==> src/rtl/vc_pop_arbiter_pkg.sv <==
// Shared definitions for the VC0/VC1 pop arbiter: state encoding and default word width.
package vc_pop_arbiter_pkg;

  localparam int DATA_W_DEF = 6;

  typedef enum logic [1:0] {
    ST_IDLE   = 2'd0,
    ST_RUN    = 2'd1,
    ST_PAUSED = 2'd2
  } state_t;

endpackage

==> src/rtl/vc_pop_arbiter.sv <==
// Pops VC0/VC1 FIFOs onto the single Demux_D0_D1 path: VC0 priority with a burst limit,
// combinational Pausa stall, and a one-deep registered data/valid pipeline.
module vc_pop_arbiter
  import vc_pop_arbiter_pkg::*;
#(
  parameter int DATA_W    = DATA_W_DEF,
  parameter int MAX_BURST = 4,
  parameter int CNT_W     = 4
) (
  input  logic              clk,
  input  logic              reset_L,
  input  logic              active,
  input  logic              fifo_empty_vc0,
  input  logic              fifo_empty_vc1,
  input  logic [DATA_W-1:0] data_vc0,
  input  logic [DATA_W-1:0] data_vc1,
  input  logic              pausa_d0,
  input  logic              pausa_d1,
  output logic              pop_vc0,
  output logic              pop_vc1,
  output logic [DATA_W-1:0] data_out,
  output logic              valid_out,
  output logic              grant_vc1
);

  localparam logic [CNT_W-1:0] MAX_CNT = CNT_W'(MAX_BURST);

  state_t             state_q, state_d;
  logic [CNT_W-1:0]   burst_cnt_q, burst_cnt_d;
  logic               pending_q, pending_sel_q;
  logic [DATA_W-1:0]  data_out_q;
  logic               valid_out_q, grant_vc1_q;
  logic               stall;

  assign stall = pausa_d0 | pausa_d1;

  // Next-state and issue decision; pops only ever leave the RUN state.
  always_comb begin
    state_d     = state_q;
    burst_cnt_d = burst_cnt_q;
    pop_vc0     = 1'b0;
    pop_vc1     = 1'b0;
    case (state_q)
      ST_IDLE: begin
        if (active && (!fifo_empty_vc0 || !fifo_empty_vc1)) state_d = ST_RUN;
      end
      ST_RUN: begin
        if (stall) begin
          state_d = ST_PAUSED;
        end else if (!active || (fifo_empty_vc0 && fifo_empty_vc1)) begin
          state_d = ST_IDLE;
        end else if (!fifo_empty_vc0 && (fifo_empty_vc1 || (burst_cnt_q < MAX_CNT))) begin
          pop_vc0 = 1'b1;
        end else begin
          pop_vc1 = 1'b1;
        end
      end
      ST_PAUSED: begin
        if (!active)     state_d = ST_IDLE;
        else if (!stall) state_d = ST_RUN;
      end
      default: state_d = ST_IDLE;
    endcase

    // The burst only counts while VC1 is actually waiting.
    if (fifo_empty_vc1 || pop_vc1) burst_cnt_d = '0;
    else if (pop_vc0 && (burst_cnt_q < MAX_CNT)) burst_cnt_d = burst_cnt_q + 1'b1;
  end

  always_ff @(posedge clk or negedge reset_L) begin
    if (!reset_L) begin
      state_q     <= ST_IDLE;
      burst_cnt_q <= '0;
    end else begin
      state_q     <= state_d;
      burst_cnt_q <= burst_cnt_d;
    end
  end

  // FIFO read data arrives the cycle after the pop; pending_sel picks which VC it came from.
  always_ff @(posedge clk or negedge reset_L) begin
    if (!reset_L) begin
      pending_q     <= 1'b0;
      pending_sel_q <= 1'b0;
      data_out_q    <= '0;
      valid_out_q   <= 1'b0;
      grant_vc1_q   <= 1'b0;
    end else begin
      pending_q     <= pop_vc0 | pop_vc1;
      pending_sel_q <= pop_vc1;
      valid_out_q   <= pending_q;
      if (pending_q) data_out_q <= pending_sel_q ? data_vc1 : data_vc0;
      if (pop_vc0 || pop_vc1) grant_vc1_q <= pop_vc1;
    end
  end

  assign data_out  = data_out_q;
  assign valid_out = valid_out_q;
  assign grant_vc1 = grant_vc1_q;

endmodule

==> config.mk <==
export PLATFORM = asap7
export DESIGN_NAME = vc_pop_arbiter
export DESIGN_NICKNAME = d
export VERILOG_FILES = /design/src/rtl/vc_pop_arbiter_pkg.sv /design/src/rtl/vc_pop_arbiter.sv
export SDC_FILE = /design/constraint.sdc
export NUM_CORES = 1
export LEC_CHECK = 0
export ABC_CLOCK_PERIOD_IN_PS = 460
export BUFFER_PORTS_ARGS = -buffer_cell BUFx2_ASAP7_75t_R
export CAP_MARGIN = 10
export CORE_MARGIN = 1
export CORE_UTILIZATION = 54
export CORNER = TC
export CTS_CLUSTER_DIAMETER = 30
export CTS_CLUSTER_SIZE = 30
export DETAILED_ROUTE_END_ITERATION = 8
export PLACE_DENSITY = 0.84
export SYNTH_ARGS = -nofsm -noshare
export SYNTH_HDL_FRONTEND = slang
export SYNTH_SLANG_ARGS = --single-unit
==> constraint.sdc <==
# times in ps, capacitances in fF
create_clock -name clk -period 460 [get_ports clk]
set_input_delay 23 -clock clk [delete_from_list [all_inputs] [get_ports clk]]
set_output_delay 23 -clock clk [all_outputs]
set_load 1 [all_outputs]
==> results.md, run 1 <==
* Worst R2R Start: state_q[1]$_DFFE_PN0P_
* Outcome: completed
* Synth top area cells: DFFASRHQNx1, AO21x1, AND2x2
* CTS tree: built
* R2r endpoint: burst_cnt_q[2]$_DFFE_PN0P_
* Worst EP arrival at around 270 ps
* CTS resizes at 0
* Share of synthesized registers carrying an async set or reset at 100.0%
* R2R setup slack at 211 ps
* M4 routed WL at 25 um
* Ant diodes at 0
* CTS max path bufs at 2
* Startpoint Class: register
* VDD IR max at 0.002462 V
* Die width at about 6.7 um
* Synth Warn # at 1
* Reg2reg path depth at 4
* Drt first-iter violations at 20
* Worst Path Buf+Inv at 1
* Final setup vio count at 0
* Switching power share of the total at between 30% and 40%
* PortBufs at 28
* Clock Skews at between 3 and 4 ps
* WP data required at 437 ps
* Post-route ant nets at 0
* Most used DFF post-synth: DFFASRHQNx1
* First-pass GRT wire length at 348 um
* Min cycle time layout at 294.1 ps
* Via/cell ratio at 5.201
* GRT Resource Usage Total at roughly 6.4%
* Pint at 68.69 uW
* CP Class: register to output port
* Post-synth cell types at 17
* Maximum net fanout on the critical path at 8
* Slew HR at 74.89%
* Final setup TNS at 0 ps
* Die area at ~44 sq um
* Clock power share at 18.6%
* CORE AREA at 19.83 sq um
* Delay-heaviest family, CP: simple AND/OR/NAND/NOR gates
* Area delta synth->final at 33.38%
* M2 wire length at 68 um
* Num rows at 16
* WL final at 209 um
* Share of layout cells above drive strength 1 at 39.39%
* Fin crit share at 63.94%
* RD Place Congestion at 0.5129
* H-tree lvl count at 1
* PnR worst setup slack at ~170 ps
* DRC Markers at 0
* Post-synth top area cell: DFFASRHQNx1
* PwrDens at 6321 mW/mm^2
* Lkg Pwr at 0.01008 uW
* Peak Freq at 3400 MHz
* Worst-margin pin slew at approximately 80 ps
* DR WL/cell at 1.274 um
* Vias at approximately 850
* Worst path max stage delay at 81 ps
* Worst hold path class: input port to register
* Gr ovfl total at 0
* RSZ-0062 raised after global routing: no
* CTS Buf Count at 3
* Crit path launch: state_q[1]$_DFFE_PN0P_
* Synth Area per Inst at ~0.14 sq um
* Maximum number of pins on one net before global-route repair at 17
* CTS sink cnt at 16
* Initial Utilization at 59.26%
* Mapped cell area at between 10 and 15 sq um
* Final Hold Vio Count at 0
* Mapped Cells at 84
* Crit path cell chain: NAND2x1, OR5x1, NOR2x1, BUFx2
* Sequential share of power at 44.4%
* Comb pwr share at 37.0%
* Final-layout fill cell count at 118
* Root Buffer Master: BUFx2
* Synthesized flop and latch total at 16
* Max Cap Viol at 0
* Clock Latency Late Sink at 43 ps
* CP Depth at 4
* NetSw at around 30 uW
* Highest Signal Layer: M5
* Layout net count at 153
* HPWL after DPL at about 170 um
* Slowest CP cell: OR5x1
* Clk slew on worst S/H paths at 26 ps
* Synth top area share at 51.61%
* DR pass1 iterations at 3
* Worst Setup End Kind: output port
* Pre-CTS setup slack at roughly 210 ps
* Die Span Y at 6.664 um
* Critical path endpoint: pop_vc1
* Vias in the first global route at 888
* Slew Limit Fails at 0
* Wire length on M3 at 95 um
* Io pins at 29
* HP Start: pausa_d0
* Register area share after synthesis at 51.61%
==> worst min path at each step <==
stage                                 end  slack, ps  cells after the start
3_5_place_dp      data_out[4]$_DFFE_PN0P_         33                      1
6_report           state_q[1]$_DFFE_PN0P_          3                      2
4_1_cts            state_q[1]$_DFFE_PN0P_          1                      2
3_3_place_gp      data_out[4]$_DFFE_PN0P_         33                      1
5_1_grt            state_q[1]$_DFFE_PN0P_        0.3                      2
2_1_floorplan  burst_cnt_q[0]$_DFFE_PN0P_          2                      0
==> layer usage <==
layer  global-route usage [%]  vias up
M2                      12.05      432
M7                          0        -
M6                          0        0
M5                      4.771        0
M3                      12.18       54
M4                      3.010       21
M1                          -      346
==> through the flow <==
step	hold WS (ps)	area (sq um)	power [uW]	instances	util [%]
2_1_floorplan	1.837	12.41	68.37	99	-
3_3_place_gp	32.62	15.24	80.99	158	76.84
3_5_place_dp	33.05	15.24	81.60	158	76.84
4_1_cts	1.257	15.60	99.79	163	78.68
5_1_grt	0.2558	15.67	103.3	164	79.04
6_report	2.755	15.67	99.07	164	79.04
==> layout by cell type (no fill, tap or decap) <==
master,Yosys,final
BUFx2,0,34
INVx1,17,17
AO21x1,16,16
DFFASRHQNx1,16,16
TIEHIx1,1,16
AND2x2,14,14
NOR2x1,4,4
AND3x1,4,4
AOI21x1,3,3
NAND2x1,1,1
OR5x1,1,1
NOR3x2,1,1
OA21x2,1,1
NOR3x1,1,1
OR2x2,1,1
OR4x1,1,1
AO32x2,1,1
==> worst register-to-register path, stage by stage (launching register included) <==
cell and delay, ps:
DFFASRHQNx1 70, NAND2x1 18, OR5x1 81, OR4x1 49, AOI21x1 13
==> registers in the layout, summed over array words and instances (netlist names) <==
name / cells
data_out: 6
state_q: 2
grant_vc1: 1
valid_out: 1
pending_sel_q: 1
burst_cnt_q: 4
pending_q: 1
==> area by class of cell <==
class / count / area (sq um) / share of cell area (%)
Sequential cell: 16 / 6.065 / 38.70
Multi-Input combinational cell: 49 / 4.753 / 30.33
Timing Repair Buffer: 31 / 2.260 / 14.42
Tap cell: 32 / 0.9331 / 5.953
Inverter: 17 / 0.7436 / 4.744
Tie cell: 16 / 0.6998 / 4.465
Clock buffer: 3 / 0.2187 / 1.395
==> cell usage after synthesis, types with 3 or more instances <==
library cell / number
INVx1: 17
AO21x1: 16
DFFASRHQNx1: 16
AND2x2: 14
AND3x1: 4
NOR2x1: 4
AOI21x1: 3
==> repair_timing <==
action | in CTS | in global routing
setup buffers | 0 | 0
endpoints found under the hold margin | 16 | 1
hold buffers | 2 | 1
==> power by group through the flow <==
stage                     Clock, uW  Sequential [uW]  Combinational [uW]
after detailed placement          0             45.1                36.5
after floorplan                   0             44.5                23.8
after CTS                      18.7             44.1                36.9
after global routing           19.9             44.5                38.9
after global placement            0             44.9                36.1
final                          18.4             44.0                36.7
==> logic make-up after synthesis <==
family | after synthesis | synth area share, %
compound gates | 21 | 16.87
buf+inv | 18 | 7.568
flops | 16 | 51.61
other cells | 1 | 0.3722
simple gates | 28 | 23.57
Note: power is estimated with default switching activity, not from simulation.
==> inputs of run 2 (changes only) <==
--- a/config.mk
+++ b/config.mk
@@ -5,16 +5,16 @@
 export SDC_FILE = /design/constraint.sdc
 export NUM_CORES = 1
 export LEC_CHECK = 0
-export ABC_CLOCK_PERIOD_IN_PS = 460
+export ABC_CLOCK_PERIOD_IN_PS = 286
 export BUFFER_PORTS_ARGS = -buffer_cell BUFx2_ASAP7_75t_R
 export CAP_MARGIN = 10
 export CORE_MARGIN = 1
-export CORE_UTILIZATION = 54
+export CORE_UTILIZATION = 50
 export CORNER = TC
 export CTS_CLUSTER_DIAMETER = 30
 export CTS_CLUSTER_SIZE = 30
 export DETAILED_ROUTE_END_ITERATION = 8
-export PLACE_DENSITY = 0.84
+export PLACE_DENSITY = 0.79
 export SYNTH_ARGS = -nofsm -noshare
 export SYNTH_HDL_FRONTEND = slang
 export SYNTH_SLANG_ARGS = --single-unit
==> constraint.sdc (replaced) <==
# times in ps, capacitances in fF
create_clock -name clk -period 286 [get_ports clk]
set_input_delay 14.3 -clock clk [delete_from_list [all_inputs] [get_ports clk]]
set_output_delay 14.3 -clock clk [all_outputs]
set_load 1 [all_outputs]
==> results.md, run 2 (synthesis gave the netlist of run 1 again) <==
* Outcome: completed
* VDD IR max at between 0.004 and 0.005 V
* CORE AREA at between 20 and 25 sq um
* Slew HR at 78.63%
* M4 GRT Util at 2.144%
* Gr busiest metal: M3
* Final setup vio count at 0
* Final-layout fill cell count at 124
* Peak Freq at 3650 MHz
* Fin cells at between 150 and 200
* Vias in the first global route at approximately 940
* HPWL after DPL at ~180 um
* DP Area at 15.29 sq um
* R2R setup slack at 44 ps
* Commonest non-fill, non-tap cell in the layout: BUFx2
* First-pass GRT wire length at 383 um
* RSZ-0062 raised after global routing: no
* Die Span Y at roughly 7 um
* Worst Setup End Kind: output port
* Area delta synth->final at 35.24%
* Worst hold path class: input port to register
* M2 track demand over resource at 12.06%
* Worst EP arrival at 260 ps
* Initial Utilization at 53.27%
* Total power at about 160 uW
* Die area at 46.88 sq um
* Slew Limit Fails at 0
* Max Cap Viol at 0
* Commonest cells after routing, fill and taps aside: BUFx2, INVx1, AO21x1, DFFASRHQNx1, TIEHIx1
* HP Start: fifo_empty_vc1
* M3 GRT Util at between 10% and 20%
* Maximum number of pins on one net before global-route repair at 17
* H-tree lvl count at 1
* Final setup TNS at 0 ps
* CTS sink cnt at 16
* Worst-margin pin slew at 68.40 ps
* Final non-filler cell area at 15.89 sq um
* R2r endpoint: burst_cnt_q[2]$_DFFE_PN0P_
* CTS Buf Count at 3
* Post-CTS Setup Bufs at 0
* Fin crit share at a little over nine tenths
* Root Buffer Master: BUFx2
* Hold Path End: burst_cnt_q[2]$_DFFE_PN0P_
* Lkg Pwr at 0.01029 uW
* Io pins at 29
* Num rows at 17
* PortBufs at 28
* WP data required at 272 ps
* Post-route ant nets at 0
* Min cycle time layout at 274.0 ps
* Ant diodes at 0
* WL final at 217 um
* DR pass1 iterations at 3
* GRT Resource Usage Total at approximately 6.3%
* DR WL/cell at 1.292 um
* Max FFs per register at 6
* Final Hold Vio Count at 0
* Area taken by multi-input logic gates at 4.768 sq um
* DRC Markers at 0
* Vias at 863
* Reg area at 6.065 sq um
* CTS tree: built
* Maximum net fanout on the critical path at 8
* Share of layout cells above drive strength 1 at 41.04%
* Layout net count at roughly 160
* RD Place Congestion at 0.4933
* CTS max path bufs at 2
* CP Class: register to output port
* Die width at 6.847 um
* Via/cell ratio at slightly above 5
* Drt first-iter violations at 8
* Reg2reg path depth at 4
* Clock Skews at 3.082 ps
* Hold depth at 3
* Clk slew on worst S/H paths at ~27 ps
* Gr ovfl total at 0
* # placed instances at 160
* PwrDens at 10150 mW/mm^2
* Layout Utilization at between 70 and 80%
* Startpoint Class: register
* Worst R2R Start: state_q[1]$_DFFE_PN0P_
* Clock Latency Late Sink at ~43 ps
[run 2: cell types whose count changed in the layout (fill, tap and decap cells not counted)]
cell and change:
OR5x2 +1, OR5x1 -1, BUFx2 +2
[run 2: per-layer routing]
layer,routed length [um],share of wire (%),up-vias
M7,0,0,-
M3,107,49,66
M6,0,0,0
M1,-,-,350
M2,73,34,428
M5,16,7.4,0
M4,20,9.2,19
[run 2: worst max path at each step]
stage,from,endpoint,slack [ps],cells after the start
2_1_floorplan,state_q[1]$_DFFE_PN0P_,burst_cnt_q[2]$_DFFE_PN0P_,59,5
3_3_place_gp,state_q[1]$_DFFE_PN0P_,burst_cnt_q[2]$_DFFE_PN0P_,41,4
3_5_place_dp,state_q[1]$_DFFE_PN0P_,burst_cnt_q[2]$_DFFE_PN0P_,37,4
4_1_cts,state_q[1]$_DFFE_PN0P_,pop_vc1,5,4
5_1_grt,state_q[1]$_DFFE_PN0P_,pop_vc1,3,4
6_report,state_q[1]$_DFFE_PN0P_,pop_vc1,12,4
[run 2: metrics by stage]
stage	setup slack, ps	hold WS [ps]
6_report	12.03	2.176
5_1_grt	2.771	0.4164
4_1_cts	4.854	1.589
3_5_place_dp	37.22	24.93
3_3_place_gp	41.44	24.10
2_1_floorplan	58.54	-6.863
[run 2: power by group]
group          switching, uW  internal [uW]  total, uW
registers               5.63           65.0       70.7
clock network           19.3           10.9       30.2
logic                   25.1           35.3       60.5
total                   50.0            111        161
[run 2: critical path, stage by stage (launching register included)]
cell and delay (ps):
DFFASRHQNx1 69, NAND2x1 18, OR5x2 77, NOR2x1 27, BUFx2 25
[run 2: area by class of cell]
cell class                 count  area share [%]
clock buffer                   3           1.376
inverter                      17           4.679
multi-input combinational     49           30.00
sequential                    16           38.17
tap                           34           6.239
tie                           16           4.404
timing repair buffer          33           15.14
[run 2: timing repair]
action	CTS	global route
endpoints found under the hold margin	18	0
endpoints found under the setup margin	0	1
resized for setup	0	1
hold buffers	5	0
==> inputs of run 3 (changes only) <==
--- a/config.mk
+++ b/config.mk
@@ -14,7 +14,7 @@
 export CTS_CLUSTER_DIAMETER = 30
 export CTS_CLUSTER_SIZE = 30
 export DETAILED_ROUTE_END_ITERATION = 8
-export PLACE_DENSITY = 0.79
+export PLACE_DENSITY = 0.9
 export SYNTH_ARGS = -nofsm -noshare
 export SYNTH_HDL_FRONTEND = slang
 export SYNTH_SLANG_ARGS = --single-unit
==> results.md, run 3 (synthesis gave the netlist of run 1 again) <==
* Commonest cells after routing, fill and taps aside: BUFx2, INVx1, AO21x1, DFFASRHQNx1, TIEHIx1
* CTS max path bufs at 2
* Sequential share of power at a little over two fifths
* PortBufs at 28
* Crit path cell chain: NAND2x1, OR5x2, NOR2x1, BUFx2
* Outcome: completed
* CTS Buf Count at 3
* Drt first-iter violations at 21
* PwrDens at 10090 mW/mm^2
* DR WL/cell at 1.256 um
* Share of layout cells above drive strength 1 at approximately two fifths
* WL final at 211 um
* Slew HR at 78.70%
* Post-CTS Setup Bufs at 0
* Worst Setup End Kind: output port
* PnR worst setup slack at roughly 11 ps
* DRC Markers at 0
* Lkg Pwr at between 0.01 and 0.015 uW
* WP data required at ~270 ps
* HPWL after DPL at 175.5 um
* Commonest non-fill, non-tap cell in the layout: BUFx2
* Final setup vio count at 0
* Die area at 46.88 sq um
* Maximum number of pins on one net before global-route repair at 17
* Worst path max stage delay at 77 ps
* Final setup TNS at 0 ps
* Via/cell ratio at 4.988
* Die width at 6.847 um
* Gr ovfl total at 0
* Clk slew on worst S/H paths at between 20 and 30 ps
* Final Hold Vio Count at 0
* VDD IR max at 0.004572 V
* Slowest CP cell: OR5x2
* Worst hold path class: input port to asynchronous set/reset pin
* Num rows at 17
* Clock power share at 18.5%
* Vias in the first global route at 925
* NetSw at approximately 50 uW
* RSZ-0062 raised after global routing: no
* DR pass1 iterations at 2
* Max Cap Viol at 0
* Worst EP arrival at 260 ps
* Pint at around 110 uW
* Initial Utilization at roughly 53%
* Pre-CTS setup slack at 36.43 ps
* CTS tree: built
* First-pass GRT wire length at ~370 um
* # placed instances at 160
* Root Buffer Master: BUFx2
* Total power at about 160 uW
* CORE AREA at between 20 and 25 sq um
* Area delta synth->final at 35.24%
* CP Class: register to output port
* Maximum net fanout on the critical path at 8
* Ant diodes at 0
* Post-route ant nets at 0
* DP Area at ~15 sq um
* Io pins at 29
* Clock Latency Late Sink at approximately 43 ps
* Switching power share of the total at 30.62%
* Peak Freq at 3641 MHz
* Max FFs per register at 6
* Final non-filler cell area at 15.89 sq um
* Worst-margin pin slew at 68.14 ps
* Clock Skews at 3.178 ps
* Slew Limit Fails at 0
* Worst Path Buf+Inv at 1
* Min cycle time layout at 274.6 ps
* Comb pwr share at 37.5%
* GRT Resource Usage Total at 6.124%
* Delay-heaviest family, CP: simple AND/OR/NAND/NOR gates
* Vias at 838
* RD Place Congestion at 0.4896
* Startpoint Class: register
* H-tree lvl count at 1
* Die Span Y at 6.847 um
* Fin cells at 168
* CTS sink cnt at 16
* Layout net count at 155
* Fin crit share at 96.03%
==> run 3: routing by layer <==
metal | track usage, % | wire, um | share of wire (%) | vias to the layer above
M6 | 0 | 0 | 0 | 0
M5 | 4.291 | 15 | 7.1 | 0
M1 | - | - | - | 350
M3 | 13.03 | 107 | 51 | 45
M2 | 10.75 | 72 | 34 | 426
M7 | 0 | 0 | 0 | -
M4 | 1.887 | 15 | 7.1 | 17
==> run 3: power groups by stage <==
stage	clock [uW]	combinational, uW	sequential (uW)
detailed placement	0	58.8	72.3
finish	29.8	60.1	70.6
global placement	0	58.0	72.1
CTS	30.1	60.7	70.7
global route	32.6	63.8	71.1
floorplan	0	38.3	71.6
==> run 3: repair_timing <==
action,4_1_cts,5_1_grt
endpoints found under the setup margin,0,2
endpoints found under the hold margin,18,0
hold buffers,5,0
resized for setup,0,1
==> run 3: worst paths after layout <==
path	cells past startpoint	from	slack (ps)	end
max	4	state_q[1]$_DFFE_PN0P_	11	pop_vc1
min in group clk	3	fifo_empty_vc1	4	burst_cnt_q[2]$_DFFE_PN0P_
max reg2reg	4	state_q[1]$_DFFE_PN0P_	43	burst_cnt_q[2]$_DFFE_PN0P_
min reg2reg	1	grant_vc1$_DFFE_PN0P_	58	grant_vc1$_DFFE_PN0P_
max in group asynchronous	3	reset_L	260	burst_cnt_q[1]$_DFFE_PN0P_
min	3	reset_L	4	data_out[5]$_DFFE_PN0P_
==> run 3: metrics by stage <==
stage,hold slack (ps),util (%)
global placement,24.01,69.33
global route,0.3596,72.04
detailed placement,23.93,69.33
CTS,1.860,71.98
finish,3.554,72.04
floorplan,-6.863,-
==> run 3: cell type report <==
| class | count | area (sq um) |
|---|---|---|
| Tap cell | 34 | 0.9914 |
| Inverter | 17 | 0.7436 |
| Tie cell | 16 | 0.6998 |
| Sequential cell | 16 | 6.065 |
| Fill cell | 131 | 6.167 |
| Multi-Input combinational cell | 49 | 4.768 |
| Timing Repair Buffer | 33 | 2.406 |
| Clock buffer | 3 | 0.2187 |
==> run 3: worst register-to-register path, stage delays in order (launching register included) <==
cell and delay (ps):
DFFASRHQNx1 70, NAND2x1 18, OR5x2 77, OR4x1 47, AOI21x1 13
